## src/rtl/spi16_master.sv

```systemverilog
// SPI mode-0 master that shifts one 16-bit word MSB first with programmable SCLK
// half-period, chip-select setup/hold and inter-frame gap.
module spi16_master #(
    parameter int CLK_DIV  = 4,
    parameter int CS_SETUP = 2,
    parameter int CS_HOLD  = 2,
    parameter int GAP      = 2
) (
    input  logic        clk,
    input  logic        res_n,
    input  logic        start,
    input  logic [15:0] tx_data,
    output logic        busy,
    output logic        done,
    output logic [15:0] rx_data,
    output logic        nCS,
    output logic        SCLK,
    output logic        MOSI,
    input  logic        MISO
);

    typedef enum logic [2:0] {
        ST_IDLE,
        ST_SETUP,
        ST_SHIFT_LO,
        ST_SHIFT_HI,
        ST_HOLD,
        ST_GAP,
        ST_DONE
    } state_t;

    // Every timed state counts 0..LEN-1 and leaves on the last count.
    localparam logic [7:0] DIV_LAST   = 8'(CLK_DIV - 1);
    localparam logic [7:0] SETUP_LAST = 8'(CS_SETUP - 1);
    localparam logic [7:0] HOLD_LAST  = 8'(CS_HOLD - 1);
    localparam logic [7:0] GAP_LAST   = 8'(GAP - 1);

    state_t      state, state_n;
    logic [7:0]  cnt, cnt_n;
    logic [4:0]  bit_cnt, bit_n;
    logic [15:0] tx_lat, tx_lat_n;
    logic [15:0] rx_sh, rx_sh_n;
    logic [15:0] rx_data_n;
    logic        busy_n, done_n, ncs_n, sclk_n, mosi_n;

    always_ff @(posedge clk or negedge res_n) begin
        if (!res_n) begin
            state   <= ST_IDLE;
            cnt     <= 8'd0;
            bit_cnt <= 5'd0;
            tx_lat  <= 16'h0000;
            rx_sh   <= 16'h0000;
            rx_data <= 16'h0000;
            busy    <= 1'b0;
            done    <= 1'b0;
            nCS     <= 1'b1;
            SCLK    <= 1'b0;
            MOSI    <= 1'b0;
        end else begin
            state   <= state_n;
            cnt     <= cnt_n;
            bit_cnt <= bit_n;
            tx_lat  <= tx_lat_n;
            rx_sh   <= rx_sh_n;
            rx_data <= rx_data_n;
            busy    <= busy_n;
            done    <= done_n;
            nCS     <= ncs_n;
            SCLK    <= sclk_n;
            MOSI    <= mosi_n;
        end
    end

    // Outputs are computed one cycle ahead so that every port comes straight from a flop.
    always_comb begin
        state_n   = state;
        cnt_n     = cnt + 8'd1;
        bit_n     = bit_cnt;
        tx_lat_n  = tx_lat;
        rx_sh_n   = rx_sh;
        rx_data_n = rx_data;
        busy_n    = busy;
        done_n    = 1'b0;
        ncs_n     = nCS;
        sclk_n    = SCLK;
        mosi_n    = MOSI;

        case (state)
            ST_IDLE: begin
                cnt_n = 8'd0;
                if (start) begin
                    tx_lat_n = tx_data;
                    rx_sh_n  = 16'h0000;
                    bit_n    = 5'd0;
                    mosi_n   = tx_data[15];
                    ncs_n    = 1'b0;
                    busy_n   = 1'b1;
                    state_n  = ST_SETUP;
                end
            end
            ST_SETUP: begin
                if (cnt == SETUP_LAST) begin
                    cnt_n   = 8'd0;
                    state_n = ST_SHIFT_LO;
                end
            end
            ST_SHIFT_LO: begin
                if (cnt == DIV_LAST) begin
                    cnt_n   = 8'd0;
                    sclk_n  = 1'b1;
                    rx_sh_n = {rx_sh[14:0], MISO};
                    state_n = ST_SHIFT_HI;
                end
            end
            ST_SHIFT_HI: begin
                if (cnt == DIV_LAST) begin
                    cnt_n  = 8'd0;
                    sclk_n = 1'b0;
                    if (bit_cnt == 5'd15) begin
                        mosi_n  = 1'b0;
                        state_n = ST_HOLD;
                    end else begin
                        bit_n   = bit_cnt + 5'd1;
                        // Bit k of the frame is tx_lat[15-k]; for a 4-bit index 15-k == ~k.
                        mosi_n  = tx_lat[~bit_n[3:0]];
                        state_n = ST_SHIFT_LO;
                    end
                end
            end
            ST_HOLD: begin
                if (cnt == HOLD_LAST) begin
                    cnt_n   = 8'd0;
                    ncs_n   = 1'b1;
                    state_n = ST_GAP;
                end
            end
            ST_GAP: begin
                if (cnt == GAP_LAST) begin
                    cnt_n     = 8'd0;
                    done_n    = 1'b1;
                    busy_n    = 1'b0;
                    rx_data_n = rx_sh;
                    state_n   = ST_DONE;
                end
            end
            ST_DONE: begin
                cnt_n   = 8'd0;
                state_n = ST_IDLE;
            end
            default: begin
                cnt_n   = 8'd0;
                state_n = ST_IDLE;
            end
        endcase
    end

endmodule

```

## config.mk

```make
export PLATFORM = asap7
export DESIGN_NAME = spi16_master
export DESIGN_NICKNAME = d
export VERILOG_FILES = /design/src/rtl/spi16_master.sv
export SDC_FILE = /design/constraint.sdc
export NUM_CORES = 1
export LEC_CHECK = 0
export ABC_AREA = 1
export BUFFER_PORTS_ARGS = -buffer_cell BUFx2_ASAP7_75t_R
export CELL_PAD_IN_SITES_DETAIL_PLACEMENT = 1
export CELL_PAD_IN_SITES_GLOBAL_PLACEMENT = 1
export CORE_MARGIN = 3
export CORE_UTILIZATION = 43
export CORNER = WC
export CTS_CLUSTER_DIAMETER = 8
export DETAILED_ROUTE_END_ITERATION = 6
export HOLD_SLACK_MARGIN = 3.0
export PLACE_DENSITY = 0.83
export SETUP_SLACK_MARGIN = 30.0
export SYNTH_ARGS = -nofsm -noshare
export SYNTH_HDL_FRONTEND = slang
export SYNTH_SLANG_ARGS = --single-unit
```

## constraint.sdc

```tcl
# times in ps, capacitances in fF
create_clock -name clk -period 390 [get_ports clk]
set_input_delay 78 -clock clk [delete_from_list [all_inputs] [get_ports clk]]
set_output_delay 78 -clock clk [all_outputs]
set_load 3 [all_outputs]
```

### Word-level counts from Yosys, hierarchy flattened

Index checks and enable logic that the tools add are counted.

* register bits after elaboration: 69
* output and inout bits: 21

* reductions and logical operators: 17
* add/sub/neg operators: 2
* muxes and demuxes: 35
* eq/ne operators: 15
* bitwise logic cells: 1
* order comparisons: 1

Operators with widths (number)
* $mux W16: 2
* $pmux W16 S2: 1
* $mux W3: 7
* $pmux W3 S6: 1
* $mux W8: 2
* $pmux W8 S2: 1
* $mux W5: 3
* $reduce_and A3 Y1: 5
* $ne A2 B2 Y1 const B: 7
* $mux W1: 12
* $pmux W5 S2: 1
* $reduce_bool A2 Y1: 5
* $add A8 B1 Y8 const B: 1
* $eq A8 B1 Y1 const B: 1
* $eq A8 B2 Y1 const B: 1
* $pmux W1 S2: 4
* $eq A3 B2 Y1 const B: 2
* $eq A3 B3 Y1 const B: 2
* $reduce_and A6 Y1: 1
* $add A5 B1 Y5 const B: 1
* $eq A5 B4 Y1 const B: 1
* $lt A4 B5 Y1 const B: 1
* $bmux W1 S4: 1
* $not A4 Y4: 1
* 6 further kinds: 7

### Depth between registers and ports, before layout

Gate-level depths: netlist of the first run.

* word-level depth: 7
* mapped depth: 10
* depth with buffers taken out: 9

### Least setup slack after synthesis of the first run

Ideal clock, no wire load.

* kind: flip-flop to flip-flop
* from: register state[1]
* to: register rx_sh[12]
* library setup time: 33.9 ps
* clock period less this slack: 407.8 ps
* cell stages (with the launch flop): 10
* data arrival time: 373.9 ps
* slack: -17.8 ps
* path buffers: 2
* path through: DFFASRHQNx1 > INVx3 > AND3x1 > BUFx6f > INVx4 > NOR2x2 > NOR2x2 > BUFx6f > NOR2x1 > AO21x2

* cells in the longest elaborated chain, start to end: 3
* elaborated cells between the ends (all ways): 7
* classes of those cells: eq/ne: 3; mux: 1; reduce/logical: 3

Ends and longest elaborated chain
* from (decl): RTL line 38 `state_t state, state_n;`
* from (signal assigned): RTL line 60 `state <= state_n;`
* $eq A3 B2 Y1 / $logic_not A3 Y1 (equally long branches): RTL line 88 `case (state)`
* $ne A2 B2 Y1 (no source line) / $reduce_bool A2 Y1 (equally long branches)
* $reduce_and A3 Y1 (no source line)
* to (signal assigned): RTL line 64 `rx_sh <= rx_sh_n;`
* to (decl): RTL line 42 `logic [15:0] rx_sh, rx_sh_n;`

Parallel ways exist; a longest one is shown, timed or not.
A chain may end at the register's enable or synchronous reset.

### Final worst setup path of the first run

* from: register cnt[0]
* to: register cnt[6]

* cells in the longest elaborated chain, start to end: 3
* elaborated cells between the ends (all ways): 6
* classes of those cells: add/sub: 1; eq/ne: 2; mux: 3

Ends and longest elaborated chain
* from (decl): RTL line 39 `logic [7:0] cnt, cnt_n;`
* from (signal assigned): RTL line 61 `cnt <= cnt_n;`
* $add A8 B1 Y8 (tied with other cells): RTL line 77 `cnt_n = cnt + 8'd1;`
* $mux W8 (on tied branches)
* $pmux W8 S2 *: RTL line 88
* via cnt_n[6]: RTL line 39

The timed path passes the listed nets; every way through them passes the cells marked *.

==> results of run 1 <==
[sequential cells by signal, indices dropped and copies added, names as in the netlist]
signal	count
done	1
rx_sh	16
MOSI	1
nCS	1
bit_cnt	5
tx_lat	16
busy	1
SCLK	1
state	3
cnt	8
rx_data	16
[timing repair]
item	in CTS	in global routing
pin swaps	8	12
gates resized for setup	18	13
cloned	3	0
endpoints found under the setup margin	63	61
hold buffers	1	0
setup buffers	13	5
endpoints found under the hold margin	1	0
[synth_stat cells, drive strengths merged]
| cell type | count |
|---|---|
| TIEHI | 1 |
| AOI211 | 1 |
| DFFASRHQN | 69 |
| AO21 | 54 |
| XOR2 | 3 |
| AOI21 | 8 |
| XNOR2 | 1 |
| AND2 | 25 |
| NAND2 | 53 |
| BUF | 13 |
| OR4 | 1 |
| AND3 | 9 |
| INV | 76 |
| NAND3 | 2 |
| OR3 | 3 |
| AND4 | 4 |
| NOR2 | 51 |
| OAI21 | 15 |
| AO22 | 1 |
| OA21 | 1 |
[cell type report]
cell class / instances / share of cell area
sequential: 69 / 0.386
multi-input combinational: 232 / 0.349
timing repair buffer: 89 / 0.109
inverter: 76 / 0.0529
tie: 69 / 0.0445
tap: 80 / 0.0344
clock buffer: 12 / 0.0198
clock inverter: 3 / 0.00366
[power by group through the flow]
stage	clock network [mW]	logic, mW	registers, mW
6_report	0.108	0.350	0.231
4_1_cts	0.109	0.345	0.229
3_5_place_dp	0	0.325	0.233
2_1_floorplan	0	0.288	0.230
5_1_grt	0.115	0.372	0.234
3_3_place_gp	0	0.320	0.231
[logic make-up (layout without fill, tap and decap cells)]
group                     after synthesis  after routing
xor gates and xnor gates                4              4
buffers and inverters                  89            180
other                                   1             69
and+or+nand+nor                       148            148
AOI/OAI and AO/OA                      80             80
DFF                                    69             69
[path summary, 6_finish.rpt]
check,start,endpoint,slack (ps),cells past startpoint
max,cnt[0]$_DFF_PN0_,cnt[6]$_DFF_PN0_,3,8
min,tx_data[11],tx_lat[11]$_DFFE_PN0P_,13,2
max reg2reg,cnt[0]$_DFF_PN0_,cnt[6]$_DFF_PN0_,3,8
min reg2reg,bit_cnt[2]$_DFFE_PN0P_,bit_cnt[2]$_DFFE_PN0P_,83,1
max in group asynchronous,res_n,MOSI$_DFFE_PN0P_,241,3
min in group asynchronous,res_n,rx_data[12]$_DFFE_PN0P_,27,2
[routing by layer]
metal,track usage,wire length [µm],vias to the layer above
M2,0.0980,402,1982
M1,-,-,1432
M4,0.0125,75,41
M5,0.0268,74,4
M3,0.0888,532,137
M7,0,0,-
M6,0,0,0
[worst max-delay path, delay by kind of cell, from the launching register on]
kind          cells  cell delay, ps
simple gates      6             152
xor+xnor          1              50
flops             1             125
buf+inv           1              31
==> results.sh, run 1 <==
export IMPL_clock_sinks=69
export IMPL_synth_fa_ha_area_frac=0
export IMPL_stdcell_count=630
export IMPL_drv_cap=0
export IMPL_vias=3596
export IMPL_htree_num_levels=3
export IMPL_clockBufferDepth=2
export IMPL_hpwl_um=818
export IMPL_via_per_inst=5.71
export IMPL_cp_required_ps=454
export IMPL_p_comb_frac=0.508
export IMPL_startpoint_type="flop"
export IMPL_antenna_cells=0
export IMPL_start_util=0.448
export IMPL_dpl_cell_area_um2=63.4
export IMPL_synth_compound_gate_area_share=0.149
export IMPL_ys_seq_area_frac=0.486
export IMPL_grt_pass1_vias=3574
export IMPL_post_route_util=0.564
export IMPL_yosysWarnings=1
export IMPL_synth_top_cell_area_share=0.486
export IMPL_skew_ps=6.07
export IMPL_period_share=0.992
export IMPL_worst_slack_ps=2.94
export IMPL_slowest_stage="DFFASRHQNx1"
export IMPL_dr_first_iter_drc_count=62
export IMPL_status="completed"
export IMPL_relSlewSlack=0.496
export IMPL_synth_comb_area_leader="simple AND/OR/NAND/NOR gates"
export IMPL_slowest_delay_ps=125
export IMPL_drive_above_1_share=0.338
export IMPL_p_switching_mw=0.286
export IMPL_synth_area_per_cell_um2=0.138
export IMPL_nets=566
export IMPL_critPathKind="reg2reg"
export IMPL_multi_input_area_um2=23.7
export IMPL_ant_nets=0
export IMPL_rows=40
export IMPL_max_freq_ghz=2.58
export IMPL_cp_max_fo=4
export IMPL_arrival_ps=451
export IMPL_hold_violations=0
export IMPL_coreArea_um2=120
export IMPL_cts_root_buf="BUFx4"
export IMPL_die_w_um=17.2
export IMPL_drv_slew=0
export IMPL_synth_area_leaders="DFFASRHQNx1, NAND2x1, NOR2x1, AO21x1, INVx1"
export IMPL_port_buffers=40
export IMPL_nFillCells=875
export IMPL_pwr_share_clk=0.156
export IMPL_tns_ps=0
export IMPL_synth_xor_area_share=0.0119
export IMPL_seqCellArea_um2=26.2
export IMPL_clk_latency_ps=91
export IMPL_track_usage=0.0462
export IMPL_endpoint_kind="flop"
export IMPL_power_density_nw_per_um2=10200
export IMPL_synthSimpleGateAreaFrac=0.257
export IMPL_areaGrowthSynthToFinish_pct=26.0
export IMPL_total_power_mw=0.689
export IMPL_stdcell_area_um2=67.8
export IMPL_routed_wl_mm=1.09
export IMPL_internal_power_mw=0.402
export IMPL_holdWs_ps=12.9
export IMPL_die_h_um=17.2
export IMPL_switching_share=0.416
export IMPL_syn_instance_count=391
export IMPL_crit_chain="NOR2x2, BUFx6f, AND2x4, NAND2x2, NOR2x1, NAND2x1, XOR2x2, AND2x2"
export IMPL_io_pins=41
export IMPL_vdd_drop_max_v=0.00430
export IMPL_drc=0
export IMPL_final_cell_mix="DFFASRHQNx1, TIEHIx1, BUFx2, INVx1, NAND2x1"
export IMPL_seqPwrFrac=0.336
export IMPL_cts_tree="done"
export IMPL_place_inst=594
export IMPL_path_clk_slew_ps=33
export IMPL_wl_per_cell_um=1.72
export IMPL_grt_setup_unrepaired="yes"
export IMPL_power_leakage_nw=708
export IMPL_dieArea_um2=295
export IMPL_grt_max_degree=35
export IMPL_synth_area_um2=53.8
export IMPL_hold_path_class="in2reg"
export IMPL_grt_pass1_wl_mm=1.78
export IMPL_finalSetupViolations=0
export IMPL_synth_distinct_cells=32
export IMPL_fin_crit_ps=387
export IMPL_place_ws_ps=-4.69
export IMPL_drt_pass1_iterations=3
export IMPL_synth_top_cell_by_area="DFFASRHQNx1"
export IMPL_cts_buffers=9
export IMPL_ys_ff_latch=69
export IMPL_tightest_slew_ps=161
export IMPL_finalWeightedCongestion=0.498
export IMPL_grt_overflow_total=0
No activity file was read; power rests on OpenSTA's default activity.
==> inputs of run 2 (changes only) <==
Settings changed: ABC_AREA 1 to not set, PLACE_DENSITY 0.83 to 0.82.
==> run 2 against run 1 <==
The run now ends with setup timing unresolved; clock power rose by 6%; critical path type unchanged; worst hold slack improved by 1.4 ps; combinational power shrank 13%; fmax down 8.1%; routed wire length down 3.5%; die area fell by 5.1%; total power is 2.5% lower; setup slack got worse by 34 ps.
==> results.sh, run 2 <==
export IMPL_die_w_um=16.7
export IMPL_relSlewSlack=0.513
export IMPL_critPathKind="reg2reg"
export IMPL_final_common_cell="BUFx2"
export IMPL_htree_num_levels=3
export IMPL_routed_wl_m3_um=495
export IMPL_io_pins=41
export IMPL_grt_pass1_vias=3370
export IMPL_tightest_slew_ps=156
export IMPL_dieArea_um2=280
export IMPL_synth_commonest_cells="DFFASRHQNx1, INVx1, AO21x1"
export IMPL_grt_max_degree=35
export IMPL_drt_pass1_iterations=4
export IMPL_grt_setup_unrepaired="yes"
export IMPL_arrival_ps=482
export IMPL_post_route_util=0.583
export IMPL_drive_above_1_share=0.354
export IMPL_endpoint_kind="flop"
export IMPL_die_h_um=16.7
export IMPL_synth_area_per_cell_um2=0.149
export IMPL_clock_sinks=69
export IMPL_period_share=1.08
export IMPL_startpoint_type="flop"
export IMPL_port_buffers=40
export IMPL_max_freq_ghz=2.37
export IMPL_route_m4_wl_um=110
export IMPL_drc=0
export IMPL_synth_top_cell_by_area="DFFASRHQNx1"
export IMPL_track_usage=0.0448
export IMPL_status="finished, violations left"
export IMPL_antenna_cells=0
export IMPL_async_flop_share=1.00
export IMPL_nets=521
export IMPL_drt_m2_wl_um=413
export IMPL_ys_seq_area_frac=0.527
export IMPL_drv_slew=0
export IMPL_path_clk_slew_ps=32
export IMPL_finalSetupViolations=42
export IMPL_stdcell_count=581
export IMPL_largest_registers="rx_data x16, rx_sh x16, tx_lat x16"
export IMPL_synthFlopType="DFFASRHQNx1"
export IMPL_yosysMostFrequentCell="DFFASRHQNx1"
export IMPL_worst_slack_ps=-31.2
export IMPL_vdd_drop_max_v=0.00363
export IMPL_hold_path_class="in2reg"
export IMPL_cp_required_ps=451
export IMPL_routed_wl_mm=1.05
export IMPL_ant_nets=0
export IMPL_nFillCells=798
export IMPL_syn_instance_count=333
export IMPL_synth_top_cell_area_share=0.527
export IMPL_skew_ps=5.86
export IMPL_coreArea_um2=110
export IMPL_drv_cap=0
export IMPL_wl_per_cell_um=1.80
export IMPL_dr_first_iter_drc_count=109
export IMPL_dpl_cell_area_um2=59.9
export IMPL_power_leakage_nw=704
export IMPL_place_inst=547
export IMPL_areaGrowthSynthToFinish_pct=28.9
export IMPL_grt_pass1_wl_mm=1.66
export IMPL_yosysWarnings=1
export IMPL_via_per_inst=6.23
export IMPL_finalWeightedCongestion=0.495
export IMPL_clockBufferDepth=2
export IMPL_crit_chain="AND4x1, AND4x2, NAND2x1, OR3x2, INVx4, BUFx6f, OA21x2"
export IMPL_final_cell_mix="BUFx2, DFFASRHQNx1, TIEHIx1, INVx1, AO21x1"
export IMPL_stdcell_area_um2=63.9
export IMPL_failed_checks="setup timing"
export IMPL_fin_crit_ps=421
export IMPL_place_ws_ps=-21.1
export IMPL_power_density_nw_per_um2=10500
export IMPL_cp_max_fo=7
export IMPL_ys_ff_latch=69
export IMPL_synth_distinct_cells=33
export IMPL_cts_buffers=9
export IMPL_start_util=0.452
export IMPL_clk_latency_ps=90
export IMPL_rows=38
export IMPL_vias=3622
export IMPL_hpwl_um=784
export IMPL_hold_violations=0
export IMPL_synth_area_leaders="DFFASRHQNx1, AO21x1, OAI21x1, NAND2x1, OR3x1"
export IMPL_grt_overflow_total=0
export IMPL_synth_area_um2=49.6
export IMPL_slowest_stage="DFFASRHQNx1"
export IMPL_slowest_delay_ps=91
export IMPL_cts_tree="done"
export IMPL_cts_root_buf="BUFx4"
## run 2: kinds of logic (layout without fill, tap and decap cells)
kind of cell,after synthesis,count (layout),share of synthesized area
xor gates and xnor gates,2,2,0.00646
other,1,69,0.000882
DFF,69,69,0.527
AOI/OAI and AO/OA,91,92,0.192
and+or+nand+nor,113,113,0.205
buffers and inverters,57,160,0.0688
## run 2: area by class of cell
cell class | count | area [µm²] | share of cell area
inverter | 39 | 1.79 | 0.0280
sequential | 69 | 26.2 | 0.409
tap | 76 | 2.22 | 0.0347
tie | 69 | 3.02 | 0.0472
clock buffer | 15 | 1.72 | 0.0269
timing repair buffer | 106 | 8.60 | 0.135
multi-input combinational | 207 | 20.4 | 0.320
## run 2: worst max-delay path, delay by kind of cell, from the launching register on
kind / cells / cell delay, ps
AO/OA/AOI/OAI: 1 / 31
AND/OR/NAND/NOR: 4 / 209
flip-flops: 1 / 91
buffers and inverters: 2 / 58
## run 2: through the flow
step / power, mW / hold slack (ps) / setup TNS [ps]
after global routing: 0.700 / 5.24 / -1063
after floorplan: 0.479 / 35.2 / -863
after global placement: 0.530 / 86.0 / -397
after detailed placement: 0.536 / 88.0 / -549
final: 0.672 / 14.3 / -669
after CTS: 0.658 / 5.66 / -471
## run 2: final timing paths
| path | from | end | slack [ps] | cells after the start |
|---|---|---|---|---|
| worst min register to register | rx_sh[15]$_DFFE_PN0P_ | rx_sh[15]$_DFFE_PN0P_ | 87 | 1 |
| worst min-delay path | tx_data[14] | tx_lat[14]$_DFFE_PN0P_ | 14 | 2 |
| worst max register to register | cnt[6]$_DFF_PN0_ | rx_data[8]$_DFFE_PN0P_ | -31 | 7 |
| min in group asynchronous | res_n | rx_data[3]$_DFFE_PN0P_ | 26 | 2 |
| worst max-delay path | cnt[6]$_DFF_PN0_ | rx_data[8]$_DFFE_PN0P_ | -31 | 7 |
| max in group asynchronous | res_n | tx_lat[4]$_DFFE_PN0P_ | 228 | 3 |
## run 2: repair_timing
item,in CTS,in global routing
pin swaps,22,12
hold buffers,0,1
resized for setup,19,9
hold endpoints to repair,0,1
setup endpoints to repair,60,62
setup buffers,6,10
gates cloned,2,1
## run 2: power by group
group / switching, mW / internal [mW]
Combinational: 0.147 / 0.156
Clock: 0.0535 / 0.0616
Sequential: 0.0468 / 0.206
## run 2: metal layers
metal  part of all wire  vias to the layer above  track usage
M6                    0                        0            0
M4                 0.10                       25       0.0225
M3                 0.47                      155       0.0818
M7                    0                        -            0
M5                0.029                        0       0.0162
M1                    -                     1385            -
M2                 0.39                     2057       0.0994
==> inputs of run 3 (changes only) <==
Settings changed: CORE_UTILIZATION 43 to 50, CTS_CLUSTER_DIAMETER 8 to not set, PLACE_DENSITY 0.82 to 0.89.
Clock period 390 ps to 545 ps, I/O delays scaled along.
==> run 3 against run 2 <==
The flow now finishes without violations; fmax decreased by 14%; first-iteration DRC count down 30%; sequential share of layout area up 4.2 points; setup slack improved by 87 ps; clock power is 45% lower; critical path depth fell by 1; cell count decreased by 10%; worst hold slack improved by 12 ps; largest cell class unchanged.
==> results.sh, run 3 (synthesis results as in run 2) <==
export IMPL_port_buffers=40
export IMPL_routed_wl_um=946
export IMPL_finalWeightedCongestion=0.501
export IMPL_max_freq_ghz=2.04
export IMPL_finalSetupViolations=0
export IMPL_hold_violations=0
export IMPL_die_w_um=16.0
export IMPL_status="completed"
export IMPL_arrival_ps=553
export IMPL_total_power_mw=0.422
export IMPL_cts_setup_buffers=0
export IMPL_areaGrowthSynthToFinish_pct=17.0
export IMPL_clockBufferDepth=2
export IMPL_grt_pass1_vias=3166
export IMPL_drive_above_1_share=0.257
export IMPL_power_leakage_nw=565
export IMPL_place_ws_ps=65.5
export IMPL_io_pins=41
export IMPL_nFillCells=713
export IMPL_critPathKind="reg2reg"
export IMPL_drt_pass1_iterations=4
export IMPL_ant_nets=0
export IMPL_holdWs_ps=26.5
export IMPL_nets=466
export IMPL_worst_slack_ps=56.0
export IMPL_wl_per_cell_um=1.82
export IMPL_p_comb_frac=0.415
export IMPL_grt_pass1_wl_mm=1.55
export IMPL_cp_max_fo=33
export IMPL_cp_required_ps=609
export IMPL_pwr_share_clk=0.150
export IMPL_vias=3262
export IMPL_htree_num_levels=3
export IMPL_drc=0
export IMPL_drv_cap=0
export IMPL_slowest_stage="DFFASRHQNx1"
export IMPL_path_clk_slew_ps=50
export IMPL_vdd_drop_max_v=0.00247
export IMPL_grt_overflow_total=0
export IMPL_startpoint_type="flop"
export IMPL_period_share=0.897
export IMPL_cts_buffers=9
export IMPL_hold_buffers=0
export IMPL_tns_ps=0
export IMPL_largest_registers="rx_data x16, rx_sh x16, tx_lat x16"
export IMPL_cts_tree="done"
export IMPL_p_switching_mw=0.165
export IMPL_via_per_inst=6.27
export IMPL_endpoint_kind="flop"
export IMPL_seqCellArea_um2=26.2
export IMPL_track_usage=0.0451
export IMPL_tightest_slew_ps=162
export IMPL_rows=36
export IMPL_antenna_cells=0
export IMPL_crit_chain="AND4x1, AND4x2, NAND2x1, OR3x2, INVx3, OA21x2"
export IMPL_dieArea_um2=255
export IMPL_grt_max_degree=35
export IMPL_hold_path_class="in2async"
export IMPL_dr_first_iter_drc_count=76
export IMPL_switching_share=0.390
export IMPL_slowest_delay_ps=112
export IMPL_start_util=0.514
export IMPL_ctsResizeCount=0
export IMPL_relSlewSlack=0.495
export IMPL_hpwl_um=734
export IMPL_power_density_nw_per_um2=7270
export IMPL_clock_sinks=69
export IMPL_cts_root_buf="BUFx2"
export IMPL_clk_latency_ps=94
export IMPL_internal_power_mw=0.256
export IMPL_skew_ps=9.39
export IMPL_coreArea_um2=96.6
export IMPL_grt_setup_unrepaired="no"
export IMPL_final_cell_mix="DFFASRHQNx1, TIEHIx1, BUFx2, INVx1, AO21x1"
export IMPL_multi_input_area_um2=20.0
export IMPL_die_h_um=16.0
export IMPL_seqPwrFrac=0.435
export IMPL_drv_slew=0
export IMPL_fin_crit_ps=489
[run 3: cell count changes in the layout (fill, tap and decap cells not counted), moves of 4 or more]
cell and delta:
BUFx4 -9, BUFx3 -12, BUFx2 -26, BUFx6f -4
[run 3: worst paths after layout]
kind                                  startpoint                       to  slack (ps)  cells past startpoint
max                             cnt[3]$_DFF_PN0_  rx_data[11]$_DFFE_PN0P_          56                      6
min                                        res_n           done$_DFF_PN0_          27                      1
max reg2reg                     cnt[3]$_DFF_PN0_  rx_data[11]$_DFFE_PN0P_          56                      6
min reg2reg                rx_sh[15]$_DFFE_PN0P_    rx_sh[15]$_DFFE_PN0P_          84                      1
max in group asynchronous                  res_n    rx_sh[13]$_DFFE_PN0P_         369                      2
min in group clk                     tx_data[11]   tx_lat[11]$_DFFE_PN0P_          38                      2
[run 3: layer usage]
layer  wire, µm  GRT usage  vias up  part of all wire
M3          447     0.0858      130              0.47
M5           25     0.0136        0             0.026
M1            -          -     1271                 -
M2          384     0.0994     1840              0.41
M7            0          0        -                 0
M6            0          0        0                 0
M4           90     0.0215       21             0.095
[run 3: critical path: cells and delay by family, from the launching register on]
family | cells | cell delay (ps)
AO/OA/AOI/OAI | 1 | 58
buffers and inverters | 1 | 66
flip-flops | 1 | 112
AND/OR/NAND/NOR | 4 | 213
[run 3: layout make-up]
type	count	share of cell area
well taps	72	0.0362
clock buffers	12	0.0191
flip-flops and latches	69	0.451
multi-input cells	206	0.345
tie cells	69	0.0520
clock inverters	1	0.00151
repair buffers	52	0.0661
inverters	39	0.0299
[run 3: per-stage QoR]
step / utilization / cell area, µm² / instances
after floorplan: - / 52.6 / 401
after global placement: 0.589 / 56.8 / 507
after detailed placement: 0.589 / 56.8 / 507
after CTS: 0.601 / 58.0 / 520
after global routing: 0.601 / 58.0 / 520
final: 0.601 / 58.0 / 520
[run 3: power by group through the flow]
| stage | combinational (mW) | sequential [mW] | clock [mW] |
|---|---|---|---|
| floorplan | 0.159 | 0.181 | 0 |
| global placement | 0.171 | 0.186 | 0 |
| detailed placement | 0.175 | 0.187 | 0 |
| CTS | 0.176 | 0.184 | 0.0646 |
| global route | 0.186 | 0.187 | 0.0678 |
| finish | 0.175 | 0.183 | 0.0632 |
